[src/rtl/maxpool_seq.sv]
// maxpool_seq
// Window sequencer for a single-accumulator max-pool unit. It takes convolution
// results that arrive window by window (POOL_K*POOL_K consecutive samples per
// window) and drives the accumulator load/compare/clear strobes. Each window
// maximum is captured into a valid/ready output register, and the last window
// of a feature map is flagged.
//
// Ports
//   i_clk, i_rst             clock, synchronous active-high reset
//   i_flush                  abort current map, drop any partial window
//   i_valid/o_ready/i_data   conv sample stream (signed DW)
//   o_mp_clean               accumulator clean strobe
//   o_mp_read_clean          accumulator read-clean strobe (with clean: clear to 0)
//   o_mp_data                accumulator data input
//   i_mp_data                accumulator output, the running window maximum
//   o_valid/i_ready/o_data   pooled result stream (signed DW)
//   o_last                   result is the final window of the map
module maxpool_seq #(
  parameter int DW     = 16,
  parameter int POOL_K = 2,
  parameter int N_WIN  = 169
) (
  input  logic                 i_clk,
  input  logic                 i_rst,
  input  logic                 i_flush,
  input  logic                 i_valid,
  output logic                 o_ready,
  input  logic signed [DW-1:0] i_data,
  output logic                 o_mp_clean,
  output logic                 o_mp_read_clean,
  output logic signed [DW-1:0] o_mp_data,
  input  logic signed [DW-1:0] i_mp_data,
  output logic                 o_valid,
  input  logic                 i_ready,
  output logic signed [DW-1:0] o_data,
  output logic                 o_last
);

  localparam int WIN_N = POOL_K * POOL_K;
  localparam int SW    = $clog2(WIN_N + 1);
  localparam int WW    = (N_WIN > 1) ? $clog2(N_WIN) : 1;

  localparam logic [SW-1:0] S_LAST = SW'(WIN_N - 1);
  localparam logic [WW-1:0] W_LAST = WW'(N_WIN - 1);

  // The most negative value never wins a compare, so driving it keeps the
  // accumulator unchanged on cycles where no sample is presented.
  localparam logic signed [DW-1:0] MIN_VAL = {1'b1, {(DW-1){1'b0}}};

  typedef enum logic [1:0] {
    ST_FIRST,
    ST_ACC,
    ST_CAPTURE
  } state_t;

  state_t          state;
  logic [SW-1:0]   s_cnt;
  logic [WW-1:0]   w_cnt;
  logic            acc;
  logic            cap_load;

  // Samples are taken in FIRST and ACC; CAPTURE is the one-cycle (or stalled)
  // slot where the accumulator output is moved into the result register.
  always_comb begin
    o_ready  = !i_rst && !i_flush && (state != ST_CAPTURE);
    acc      = i_valid && o_ready;
    cap_load = (state == ST_CAPTURE) && (!o_valid || i_ready);
  end

  // Accumulator strobes. The first sample of a window loads rather than
  // compares, so windows of all-negative values come out right.
  always_comb begin
    o_mp_clean      = 1'b0;
    o_mp_read_clean = 1'b0;
    o_mp_data       = MIN_VAL;
    if (!i_rst) begin
      if (i_flush) begin
        o_mp_clean      = 1'b1;
        o_mp_read_clean = 1'b1;
      end else if (acc) begin
        o_mp_data  = i_data;
        o_mp_clean = (state == ST_FIRST);
      end
    end
  end

  // Window state machine with sample count s_cnt and window count w_cnt.
  // s_cnt holds the number of samples already accepted in this window.
  always_ff @(posedge i_clk) begin
    if (i_rst || i_flush) begin
      state <= ST_FIRST;
      s_cnt <= '0;
      w_cnt <= '0;
    end else begin
      case (state)
        ST_FIRST: begin
          if (acc) begin
            s_cnt <= SW'(1);
            state <= (WIN_N == 1) ? ST_CAPTURE : ST_ACC;
          end
        end
        ST_ACC: begin
          if (acc) begin
            s_cnt <= s_cnt + SW'(1);
            if (s_cnt == S_LAST) begin
              state <= ST_CAPTURE;
            end
          end
        end
        ST_CAPTURE: begin
          if (cap_load) begin
            w_cnt <= (w_cnt == W_LAST) ? '0 : w_cnt + WW'(1);
            state <= ST_FIRST;
          end
        end
        default: state <= ST_FIRST;
      endcase
    end
  end

  // Result register. A reload in the same cycle as a downstream accept
  // replaces the old result without dropping o_valid.
  always_ff @(posedge i_clk) begin
    if (i_rst) begin
      o_valid <= 1'b0;
      o_data  <= '0;
      o_last  <= 1'b0;
    end else if (i_flush) begin
      o_valid <= 1'b0;
      o_last  <= 1'b0;
    end else if (cap_load) begin
      o_valid <= 1'b1;
      o_data  <= i_mp_data;
      o_last  <= (w_cnt == W_LAST);
    end else if (i_ready) begin
      o_valid <= 1'b0;
    end
  end

endmodule

[config.mk]
export PLATFORM = ihp-sg13g2
export DESIGN_NAME = maxpool_seq
export DESIGN_NICKNAME = d
export VERILOG_FILES = /design/src/rtl/maxpool_seq.sv
export SDC_FILE = /design/constraint.sdc
export NUM_CORES = 1
export LEC_CHECK = 0
export BUFFER_PORTS_ARGS = -buffer_cell sg13g2_buf_4
export CORE_MARGIN = 24
export CORE_UTILIZATION = 39
export DETAILED_ROUTE_END_ITERATION = 12
export HOLD_SLACK_MARGIN = 0.1
export PLACE_DENSITY = 0.67
export SLEW_MARGIN = 20
export SYNTH_ARGS = -nofsm -noshare
export SYNTH_HDL_FRONTEND = slang
export SYNTH_SLANG_ARGS = --single-unit
[constraint.sdc]
create_clock -name i_clk -period 2.4 [get_ports i_clk]
set_input_delay 0.24 -clock i_clk [delete_from_list [all_inputs] [get_ports i_clk]]
set_output_delay 0.24 -clock i_clk [all_outputs]
set_load 0.02 [all_outputs]
Yosys cells after proc, flatten, opt, wreduce, memory -nomap -nowiden

Index checks and enable logic that the tools add are counted.

Register bits: 31
Latch bits: 0
Memory bits (writable): 0
Memory bits (read-only): 0
Input port bits: 37
Output and inout bits: 37
Word-level logic and storage cells: 54
Memories: 0

Add/sub/neg operators: 2
Multiply operators: 0
Divide/modulo/power cells: 0
Magnitude comparators: 0
Equal/unequal tests: 9
Shift operators: 0
Multiplexer cells: 19
Bitwise logic cells: 1
Reduce and logical (&&, ||, !) cells: 17

Operators by type and width:

| kind                                                            | count |
|---|---|
| 16-bit two-way mux                                              | 3 |
| 2-bit != test, second input constant                            | 5 |
| 8-bit by 1-bit adder with 8-bit output, second input constant   | 1 |
| 8-bit == test, second input constant                            | 1 |
| 2-bit two-way mux                                               | 4 |
| 8-bit two-way mux                                               | 1 |
| 1-bit two-way mux                                               | 7 |
| 3-bit two-way mux                                               | 2 |
| 2-bit one-hot mux with 3 select lines                           | 1 |
| 3-bit one-hot mux with 2 select lines                           | 1 |
| 1-bit logical AND                                               | 4 |
| 2-bit AND reduction                                             | 2 |
| 4-bit AND reduction                                             | 1 |
| 2-bit nonzero test                                              | 2 |
| 3-bit by 1-bit adder with 3-bit output, second input constant   | 1 |
| 3-bit by 2-bit == test with 1-bit output, second input constant | 1 |
| 1-bit zero test                                                 | 3 |
| 3-bit AND reduction                                             | 1 |
| 2-bit by 1-bit == test with 1-bit output, second input constant | 1 |
| 2-bit == test, second input constant                            | 1 |
| 2-bit zero test                                                 | 1 |
| 1-bit logical OR                                                | 2 |
| 2-bit OR reduction                                              | 1 |
| 1-bit inverter                                                  | 1 |

Depth between registers and ports, before layout

Gate-level depths: netlist of run 1.

Depth after elaboration: 7
Mapped depth: 6
Mapped depth without buffers: 4

Least setup slack after synthesis of run 1

No wires, ideal clock.

Kind: input to output
Start point: input port i_rst
End point: output port o_mp_data[0]
Data arrival time: 951 ps
Required time: 2160 ps
Path slack: 1209 ps
Stages: 6
Buffers on the path: 3
Cell sequence: buf_8 -> or2_1 -> buf_4 -> nor3_2 -> buf_8 -> and2_1

Longest elaborated chain between the ends: 7

Ends and longest elaborated chain:

| element                        | RTL line | source |
|---|---|---|
| from (decl)                    | 24       | `input logic i_rst,` |
| 1-bit zero test                | n/a      |  |
| 1-bit logical AND (2 in a row) | 65       | `o_ready = !i_rst && !i_flush && (state != ST_CAPTURE);` |
| 1-bit logical AND              | 66       | `acc = i_valid && o_ready;` |
| 16-bit two-way mux             | 80       | `end else if (acc) begin` |
| 16-bit two-way mux             | 77       | `if (i_flush) begin` |
| 16-bit two-way mux (*)         | 76       | `if (!i_rst) begin` |
| to (decl)                      | 31       | `output logic signed [DW-1:0] o_mp_data,` |

Mark *: on every way between the ends. The rest lies on a longest branch, timed or not.

Final worst setup path of run 1

Start point: register state[0]
End point: output port o_mp_data[10]

Longest elaborated chain between the ends: 6

Ends and longest elaborated chain:

| element                | RTL line | source |
|---|---|---|
| from (decl)            | 56       | `state_t state;` |
| from (signal assigned) | 99       | `state <= (WIN_N == 1) ? ST_CAPTURE : ST_ACC;` |
| 2-bit != test          | 65       |  |
| 1-bit logical AND      | 65       |  |
| 1-bit logical AND      | 66       |  |
| 16-bit two-way mux     | 80       |  |
| 16-bit two-way mux     | 77       |  |
| 16-bit two-way mux     | 76       |  |

Every way passes these cells.

==> impl_results.md, run 1 <==
* DR DRC count at 0
* Final nets at around 330
* Clock Skew at 0.00296 ns
* Max-Cap Viols at 0
* Drt pass-1 iters at 5
* Post-CTS Hold Buffers at 0
* First-pass GRT wire length at approximately 10000 um
* Total wire length at approximately 6700 um
* Mapped cell area at 2860 um2
* Worst path arrival time at 1.15 ns
* Final worst path period need at 1.39 ns
* Worst slew margin at 87.2%
* Kind of critical path: reg2out
* Setup tns final at 0 ns
* Skew-Pair Late Insertion Delay at 0.22 ns
* Syn Area/Cell at approximately 16 um2
* Max VDD drop at 1.25 mV
* Area delta synth->final at 48.1%
* Routed vias/inst at about 4.9
* Detail Route Antenna Nets at 0
* Top cells by count, synth: 36 x nand2_1, 31 x dfrbpq_1, 20 x a21oi_1
* Syn Inst Count at 177
* Share of the synthesized area in the top cell type at a little over half
* Die Wd at 134 um
* Cells on worst reg2reg path at 6
* Ant. Diodes at 0
* CTS Buf Count at 9
* Core area at 7110 um2
* Fmax at between 700 and 800 MHz
* Worst Hold Depth at 2
* Initial DRC count at slightly above 80
* Worst Hold Class: in2reg
* #FFs+latches synth at 31
* Status: complete, no violations
* Netlist cell types at 28
* Top-count cell post-synth: nand2_1
* Well-Tap Cells at 0
* Die H at 134 um
* Post-cts gate resize count at 0
* Least-Margin Pin Slew at 0.322 ns
* Warnings from Yosys at 1
* Slew Viols, Final at 0
* Unrepaired setup endpoints after global routing: no
* Synth area leader: dfrbpq_1
* CP max FO at 8
* WL per Instance at 23.1 um
* Layout Utilization at 59.7%
* GR Overflow Total at 0
* Synth top area cells: dfrbpq_1 53%, nand2_1 9.1%, a21oi_1 6.3%, and2_1 4.8%, nor2_1 4.3%
* Initial core utilization at just over 40%
* Row cnt at 22
* Clock sink total at 31
* Critical Path Sink Type: output port
* Required time of the critical path at 2.16 ns
* Die ar. at 17900 um2
* Max-fanout violation count at 0
* CTS Buffer Depth at 2
* Share of cells above drive strength 1 at 29.9%
* GPL Wtd Cong at roughly 0.55
* Number of setup buffers added after CTS at 0
* IO Pins at 74
* CTS tree: done
* Setup crit start kind: flop
* Synth Flop Type: dfrbpq_1
* Final Cycle Share at 57.7%
* H-Tree Level Count at 3
* Gr usage total at 5.34%
* LEAKAGE at between 200 and 250 nW
* Largest net degree at the start of global routing at 9
* # setup viols final at 0
* P per Cell Area at 244 nW/um2
* Reg clk slew, reported paths at 0.04 ns
* DPL Wire Length at 5710 um
* DR vias at 1438
* Root buf cell: buf_4
* Initial antenna violation count at 0
* Vias in the first global route at 1491
* Port bufs at between 70 and 80
* Sequential fraction of the synthesis area at 53.0%
* Count of final hold-check violations at 0
==> cell usage in the layout, fill, tap and decap left out <==
cell and instances:
buf_4 82, nand2_1 36, dfrbpq_1 31, tiehi 31
a21oi_1 20, nor2_1 17, and2_1 15, buf_1 9
nor4_1 7, inv_1 6, nand2b_1 5, a21o_1 4
nand3_1 4, xnor2_1 4, xor2_1 3, a22oi_1 3
nor2b_2 2, nor3_2 2, nor2b_1 2, nor3_1 2
or2_1 1, nand2b_2 1, nand3b_1 1, o21ai_1 1
and3_1 1, nand4_1 1
==> final timing paths <==
path | from | end | slack [ns]
hold / removal | i_rst | o_data[5] | 0.17
setup / recovery | state[0] | o_mp_data[10] | 1.01
hold reg to reg | o_data[5] | o_data[5] | 0.29
setup reg to reg | state[0] | o_data[6] | 1.15
==> metal layers <==
layer | vias to the layer above | share of wire [%] | routed length [um] | track usage [%]
Metal3 | 9 | 43 | 2880 | 8.14
Metal5 | - | 0 | 0 | 0
Metal4 | 0 | 0.66 | 44 | 0
Metal1 | 805 | - | - | -
Metal2 | 624 | 56 | 3780 | 13.9
==> cells by family (layout without fill, tap and decap cells) <==
kind of cell / after synthesis / count (layout) / synth area share [%]
and+or+nand+nor: 97 / 97 / 29.1
other: 1 / 31 / 0.253
xor gates and xnor gates: 7 / 7 / 3.55
AOI/OAI and AO/OA: 28 / 28 / 9.57
buffers and inverters: 13 / 97 / 4.50
DFF: 31 / 31 / 53.0
==> critical path, stage by stage, from the launching register on <==
cell and delay, ns:
dfrbpq_1 0.26, nor2b_2 0.12, nor3_2 0.14, buf_1 0.18, and2_1 0.13, buf_4 0.10
==> flip-flops by register name, summed over array words and instances (netlist names) <==
name	flops
o_data	16
o_last	1
o_valid	1
s_cnt	3
state	2
w_cnt	8
==> final cells by class <==
| class | count | area [um2] |
|---|---|---|
| clock inverter | 1 | 5.44 |
| fill | 393 | 2860 |
| clock buffer | 9 | 131 |
| multi-input combinational | 132 | 1210 |
| tie | 31 | 225 |
| timing repair buffer | 82 | 1120 |
| sequential | 31 | 1520 |
| inverter | 5 | 27.2 |
==> report_power, final <==
group	switching, mW	internal [mW]	total (mW)
clock network	0.119	0.138	0.257
registers	0.00139	0.700	0.701
logic	0.0310	0.0435	0.0745
total	0.152	0.881	1.03
==> through the flow <==
step	instance area [um2]	hold slack (ns)	power (mW)	instances	setup WS [ns]
finish	4240	0.168	1.03	291	1.01
global route	4240	0.152	1.08	291	0.887
CTS	4240	0.160	1.05	291	1.01
detailed placement	4100	0.288	0.783	281	1.09
global placement	4100	0.287	0.782	281	1.09
floorplan	3080	0.272	0.738	207	1.21
(Power assumes the default switching activity.)
==> run 2: changes to the inputs <==
- PLACE_DENSITY: 0.67 -> 0.7
- clock period: 2.4 -> 1.2 ns (I/O delays scaled with it)
==> impl_results.md, run 2 (synthesis results as in run 1) <==
* GR Overflow Total at 0 (unchanged)
* Post-DP Area at 4130 um2 (was 4100 um2)
* Initial DRC count at 67 (was 83)
* Core area at 7110 um2 (unchanged)
* Count of final hold-check violations at 0 (unchanged)
* Ant. Diodes at 0 (unchanged)
* Die Wd at 134 um (unchanged)
* Initial antenna violation count at 0 (unchanged)
* Clock sink total at 31 (unchanged)
* Share of cells above drive strength 1 at 29.0% (was 29.9%)
* Max VDD drop at 5.37 mV (was 1.25 mV)
* Total power at 2.11 mW (was 1.03 mW)
* Max-fanout violation count at 0 (unchanged)
* Initial core utilization at 40.3% (unchanged)
* GPL Wtd Cong at 0.542 (was 0.546)
* Kind of critical path: reg2out (unchanged)
* Gr usage total at 5.72% (was 5.34%)
* Vias in the first global route at 1638 (was 1491)
* Setup crit start kind: flop (unchanged)
* Max reg flops at 16 (unchanged)
* # fillers at 352 (was 393)
* Most frequent cells in the layout: 81 x buf_4, 36 x nand2_1, 31 x tiehi, 29 x dfrbpq_1, 20 x a21oi_1 (was 82 x buf_4, 36 x nand2_1, 31 x dfrbpq_1, 31 x tiehi, 20 x a21oi_1)
* Root buf cell: buf_4 (unchanged)
* Setup tns final at 0 ns (unchanged)
* DPL Wire Length at 5840 um (was 5710 um)
* Required time of the critical path at 1.08 ns (was 2.16 ns)
* Row cnt at 22 (unchanged)
* Critical Path Sink Type: output port (unchanged)
* LEAKAGE at 193 nW (was 204 nW)
* H-Tree Level Count at 3 (unchanged)
* Routed vias/inst at 5.06 (was 4.94)
* # setup viols final at 0 (unchanged)
* Port bufs at 73 (unchanged)
* DR vias at 1605 (was 1438)
* Worst Hold Depth at 3 (was 2)
* Worst path arrival time at 1.00 ns (was 1.15 ns)
* Final worst path period need at approximately 1.1 ns
* Well-Tap Cells at 0 (unchanged)
* CTS Buf Count at 9 (unchanged)
* Commonest non-fill, non-tap cell in the layout: buf_4 (unchanged)
* IO Pins at 74 (unchanged)
* Drt pass-1 iters at 4 (was 5)
* Worst slew margin at 88.1% (was 87.2%)
* Least-Margin Pin Slew at 0.299 ns (was 0.322 ns)
* WL per Instance at 23.2 um (was 23.1 um)
* Largest net degree at the start of global routing at 9 (unchanged)
* CTS tree: done (unchanged)
* Slew Viols, Final at 0 (unchanged)
* Detail Route Antenna Nets at 0 (unchanged)
* Final nets at 355 (was 329)
* Status: complete, no violations (unchanged)
* Reg with most FFs: o_data (unchanged)
* CTS Buffer Depth at 2 (unchanged)
* Max-Cap Viols at 0 (unchanged)
* CP max FO at 6 (was 8)
* Clock Skew at 0.00343 ns (was 0.00296 ns)
* Cells on worst reg2reg path at 4 (was 6)
* P per Cell Area at 459 nW/um2 (was 244 nW/um2)
* Die H at 134 um (unchanged)
* Worst Hold Class: in2reg (unchanged)
* Regs by FF count: o_data: 16 flops, w_cnt: 8 flops, s_cnt: 3 flops (unchanged)
* Area delta synth->final at 60.5% (was 48.1%)
* Design area at 4600 um2 (was 4240 um2)
* DR DRC count at 0 (unchanged)
* Skew-Pair Late Insertion Delay at 0.21 ns (was 0.22 ns)
* Total wire length at 7340 um (was 6710 um)
* Fmax at 892 MHz
* First-pass GRT wire length at 10900 um (was 10100 um)
* Reg clk slew, reported paths at 0.04 ns (about the same)
* Die ar. at 17900 um2 (unchanged)
* Final Cycle Share at 93.5%
==> run 2: area by class of cell <==
cell class | count | area (um2) | share of cell area [%]
sequential | 31 | 1520 | 33.1
timing repair buffer | 108 | 1470 | 32.0
multi-input combinational | 132 | 1210 | 26.4
tie | 31 | 225 | 4.90
clock buffer | 9 | 131 | 2.84
inverter | 5 | 27.2 | 0.592
clock inverter | 1 | 5.44 | 0.118
==> run 2: worst paths after layout <==
path	from	to	slack, ns
setup / recovery	state[1]	o_mp_data[4]	0.08
hold reg to reg	state[1]	state[0]	0.27
setup reg to reg	w_cnt[0]	w_cnt[7]	0.12
hold / removal	i_mp_data[2]	o_data[2]	0.11
==> run 2: where the power goes <==
part	internal, mW	total (mW)	switching (mW)
registers	1.40	1.40	0.00200
logic	0.119	0.189	0.0704
clock network	0.276	0.517	0.240
total	1.79	2.11	0.313
==> run 2: routing by layer <==
layer	share of wire, %	global-route usage (%)	routed length [um]	vias up
Metal1	-	-	-	856
Metal2	58	15.1	4220	722
Metal3	40	8.52	2950	27
Metal4	2.3	0	170	0
Metal5	0	0	0	-
==> run 2: critical path: stages (launching register included) <==
cell,delay [ns]
dfrbpq_2,0.19
nor2b_2,0.09
nor3_2,0.15
buf_2,0.15
and2_1,0.10
buf_4,0.10
==> run 2: stage by stage <==
step | utilization, % | cells | worst slack, ns | hold slack, ns
2_1_floorplan | - | 207 | 0.234 | 0.221
3_3_place_gp | 58.1 | 284 | 0.128 | 0.290
3_5_place_dp | 58.1 | 284 | 0.0936 | 0.293
4_1_cts | 64.0 | 313 | 0.0000369 | 0.104
5_1_grt | 64.7 | 317 | -0.0144 | 0.106
6_report | 64.7 | 317 | 0.0785 | 0.106
==> run 2: timing repair <==
item | in CTS | in global routing
gates cloned | 0 | 0
hold endpoints to repair | 16 | 0
setup endpoints to repair | 13 | 15
hold buffers | 16 | 0
setup buffers | 3 | 4
gates resized for setup | 2 | 3
pin swaps | 1 | 4
==> run 3: changes to the inputs <==
- BUFFER_PORTS_ARGS: -buffer_cell sg13g2_buf_4 -> -buffer_cell sg13g2_buf_2
- CTS_CLUSTER_DIAMETER: default -> 40
- TNS_END_PERCENT: default -> 50
==> impl_results.md, run 3 (synthesis results as in run 1) <==
* Critical Path Sink Type: output port (unchanged)
* P per Cell Area at 497 nW/um2 (was 459 nW/um2)
* Die H at 134 um (unchanged)
* Worst Path Buf+Inv at 3 (was 2)
* Max reg flops at 16 (unchanged)
* Worst slew margin at 88.0% (was 88.1%)
* Worst Setup SP: state[1] (unchanged)
* Post-DP Area at 3710 um2 (was 4130 um2)
* Unrepaired setup endpoints after global routing: yes
* Count of final hold-check violations at 0 (unchanged)
* Metal3 usage at 8.28% (was 8.52%)
* Regs by FF count: o_data: 16 flops, w_cnt: 8 flops, s_cnt: 3 flops (unchanged)
* Cells on worst reg2reg path at 4 (unchanged)
* Slew Viols, Final at 0 (unchanged)
* Setup WS pre-CTS at 0.129 ns (was 0.0936 ns)
* CTS Buf Count at 9 (unchanged)
* Clock sink total at 31 (unchanged)
* Critical Path Slowest Stage Cell: dfrbpq_2 (unchanged)
* Worst Setup EP: o_mp_data[6] (was o_mp_data[4])
* CP delay by family, top: simple AND/OR/NAND/NOR gates (unchanged)
* Worst path arrival time at 0.99 ns (was 1.00 ns)
* Max-fanout violation count at 0 (unchanged)
* Critical Path Stages at 6 (was 5)
* R2R setup slack at 0.12 ns (about the same)
* Kind of critical path: reg2out (unchanged)
* IO Pins at 74 (unchanged)
* GPL Wtd Cong at 0.545 (was 0.542)
* WHS at 0.118 ns (was 0.106 ns)
* Required time of the critical path at 1.08 ns (about the same)
* Largest stage delay on the critical path at 0.21 ns (was 0.19 ns)
* Setup crit start kind: flop (unchanged)
* Die Wd at 134 um (unchanged)
* Final worst path period need at 1.11 ns (was 1.12 ns)
* LEAKAGE at 204 nW (was 193 nW)
* Most used routing layer: Metal2 (unchanged)
* Gr usage total at 5.52% (was 5.72%)
* Post-Place Cells at 282 (was 284)
* Commonest non-fill, non-tap cell in the layout: buf_2 (was buf_4)
* DR DRC count at 0 (unchanged)
* Detail Route Antenna Nets at 0 (unchanged)
* GR Overflow Total at 0 (unchanged)
* Row cnt at 22 (unchanged)
* Reg clk slew, reported paths at 0.04 ns (about the same)
* Worst r2r dst: w_cnt[7] (unchanged)
* First-pass GRT wire length at 10600 um (was 10900 um)
* WL per Instance at 22.2 um (was 23.2 um)
* Reg with most FFs: o_data (unchanged)
* Vias in the first global route at 1618 (was 1638)
* Metal2 Usage GRT at 14.5% (was 15.1%)
* Fmax at 904 MHz (was 892 MHz)
* Total power at 2.06 mW (was 2.11 mW)
* Initial DRC count at 121 (was 67)
* Clock Skew at 0.00324 ns (was 0.00343 ns)
* DR vias at 1561 (was 1605)
* Worst R2R Start: w_cnt[0] (unchanged)
* Initial core utilization at 40.3% (unchanged)
* Core area at 7110 um2 (unchanged)
* Final Cycle Share at 92.2% (was 93.5%)
* Ant. Diodes at 0 (unchanged)
* Post-Layout Cell Count at 313 (was 317)
* Drt pass-1 iters at 4 (unchanged)
* Max VDD drop at 4.48 mV (was 5.37 mV)
* Slack of the critical path at 0.0938 ns (was 0.0785 ns)
* Skew-Pair Late Insertion Delay at 0.22 ns (was 0.21 ns)
* Design area at 4150 um2 (was 4600 um2)
* Least-Margin Pin Slew at 0.300 ns (was 0.299 ns)
* Most frequent cells in the layout: 75 x buf_2, 36 x nand2_1, 31 x tiehi, 29 x dfrbpq_1, 20 x a21oi_1 (was 81 x buf_4, 36 x nand2_1, 31 x tiehi, 29 x dfrbpq_1, 20 x a21oi_1)
* CTS Buffer Depth at 2 (unchanged)
* Final nets at 351 (was 355)
* Status: complete, no violations (unchanged)
* CP dominant cell by count: buf_1
* Initial antenna violation count at 0 (unchanged)
* DPL Wire Length at 5430 um (was 5840 um)
* # setup viols final at 0 (unchanged)
* Max-Cap Viols at 0 (unchanged)
* Die ar. at 17900 um2 (unchanged)
* CTS tree: done (unchanged)
* Metal4 GRT Util at 0% (unchanged)
* Port bufs at 73 (unchanged)
* Root buf cell: buf_4 (unchanged)
* Largest net degree at the start of global routing at 9 (unchanged)
* Total wire length at 6950 um (was 7340 um)
* H-Tree Level Count at 3 (unchanged)
* Worst-path cell chain: nor2b_2 > nor3_2 > buf_1 > buf_1 > and2_1 > buf_2 (was nor2b_2 > nor3_2 > buf_2 > and2_1 > buf_4)
* CP max FO at 5 (was 6)
* Routed vias/inst at 4.99 (was 5.06)
* Area delta synth->final at 45.1% (was 60.5%)
* Well-Tap Cells at 0 (unchanged)
* Share of cells above drive strength 1 at 29.1% (was 29.0%)
* Worst Hold Class: in2reg (unchanged)
[run 3: changes by cell type in the layout (fill, tap and decap cells not counted), sizes merged]
cell	previous run	this run
buf	101	97
[run 3: repair_timing]
| action | 4_1_cts | 5_1_grt |
|---|---|---|
| endpoints found under the setup margin | 14 | 14 |
| setup buffers | 3 | 2 |
| hold buffers | 16 | 0 |
| gates resized for setup | 4 | 0 |
| endpoints found under the hold margin | 16 | 0 |
| pin swaps | 1 | 1 |
[run 3: worst reg2reg max path, stage by stage, from the launching register on]
cell and delay [ns]:
dfrbpq_1 0.23, nand3_1 0.19, nor4_1 0.30, nand3_1 0.15, a21oi_1 0.09
[run 3: layout make-up]
cell class	instances	area [um2]
multi-input combinational	132	1210
clock buffer	9	131
sequential	31	1520
fill	401	2950
timing repair buffer	104	1040
inverter	5	27.2
clock inverter	1	5.44
tie	31	225
[run 3: power breakdown]
| group | internal [mW] | switching, mW | total [mW] |
|---|---|---|---|
| combinational | 0.0843 | 0.0658 | 0.150 |
| sequential | 1.40 | 0.00279 | 1.40 |
| clock | 0.276 | 0.234 | 0.510 |
[run 3: worst min path at each step]
stage,from,endpoint,slack (ns),cells after the start
after floorplan,i_mp_data[10],o_data[10],0.22,2
after global placement,o_data[1],o_data[1],0.28,2
after detailed placement,o_data[11],o_data[11],0.29,2
after CTS,i_valid,state[0],0.11,3
after global routing,i_valid,state[0],0.13,3
final,i_valid,state[0],0.12,3
[run 3: routing by layer]
metal | wire (um) | share of wire, %
Metal5 | 0 | 0
Metal4 | 84 | 1.2
Metal3 | 2880 | 41
Metal2 | 3990 | 57
[run 3: through the flow]
step,utilization (%),setup TNS (ns)
detailed placement,52.3,0
finish,58.5,0
global placement,52.3,0
CTS,58.3,0
global route,58.5,-0.0135
floorplan,-,0
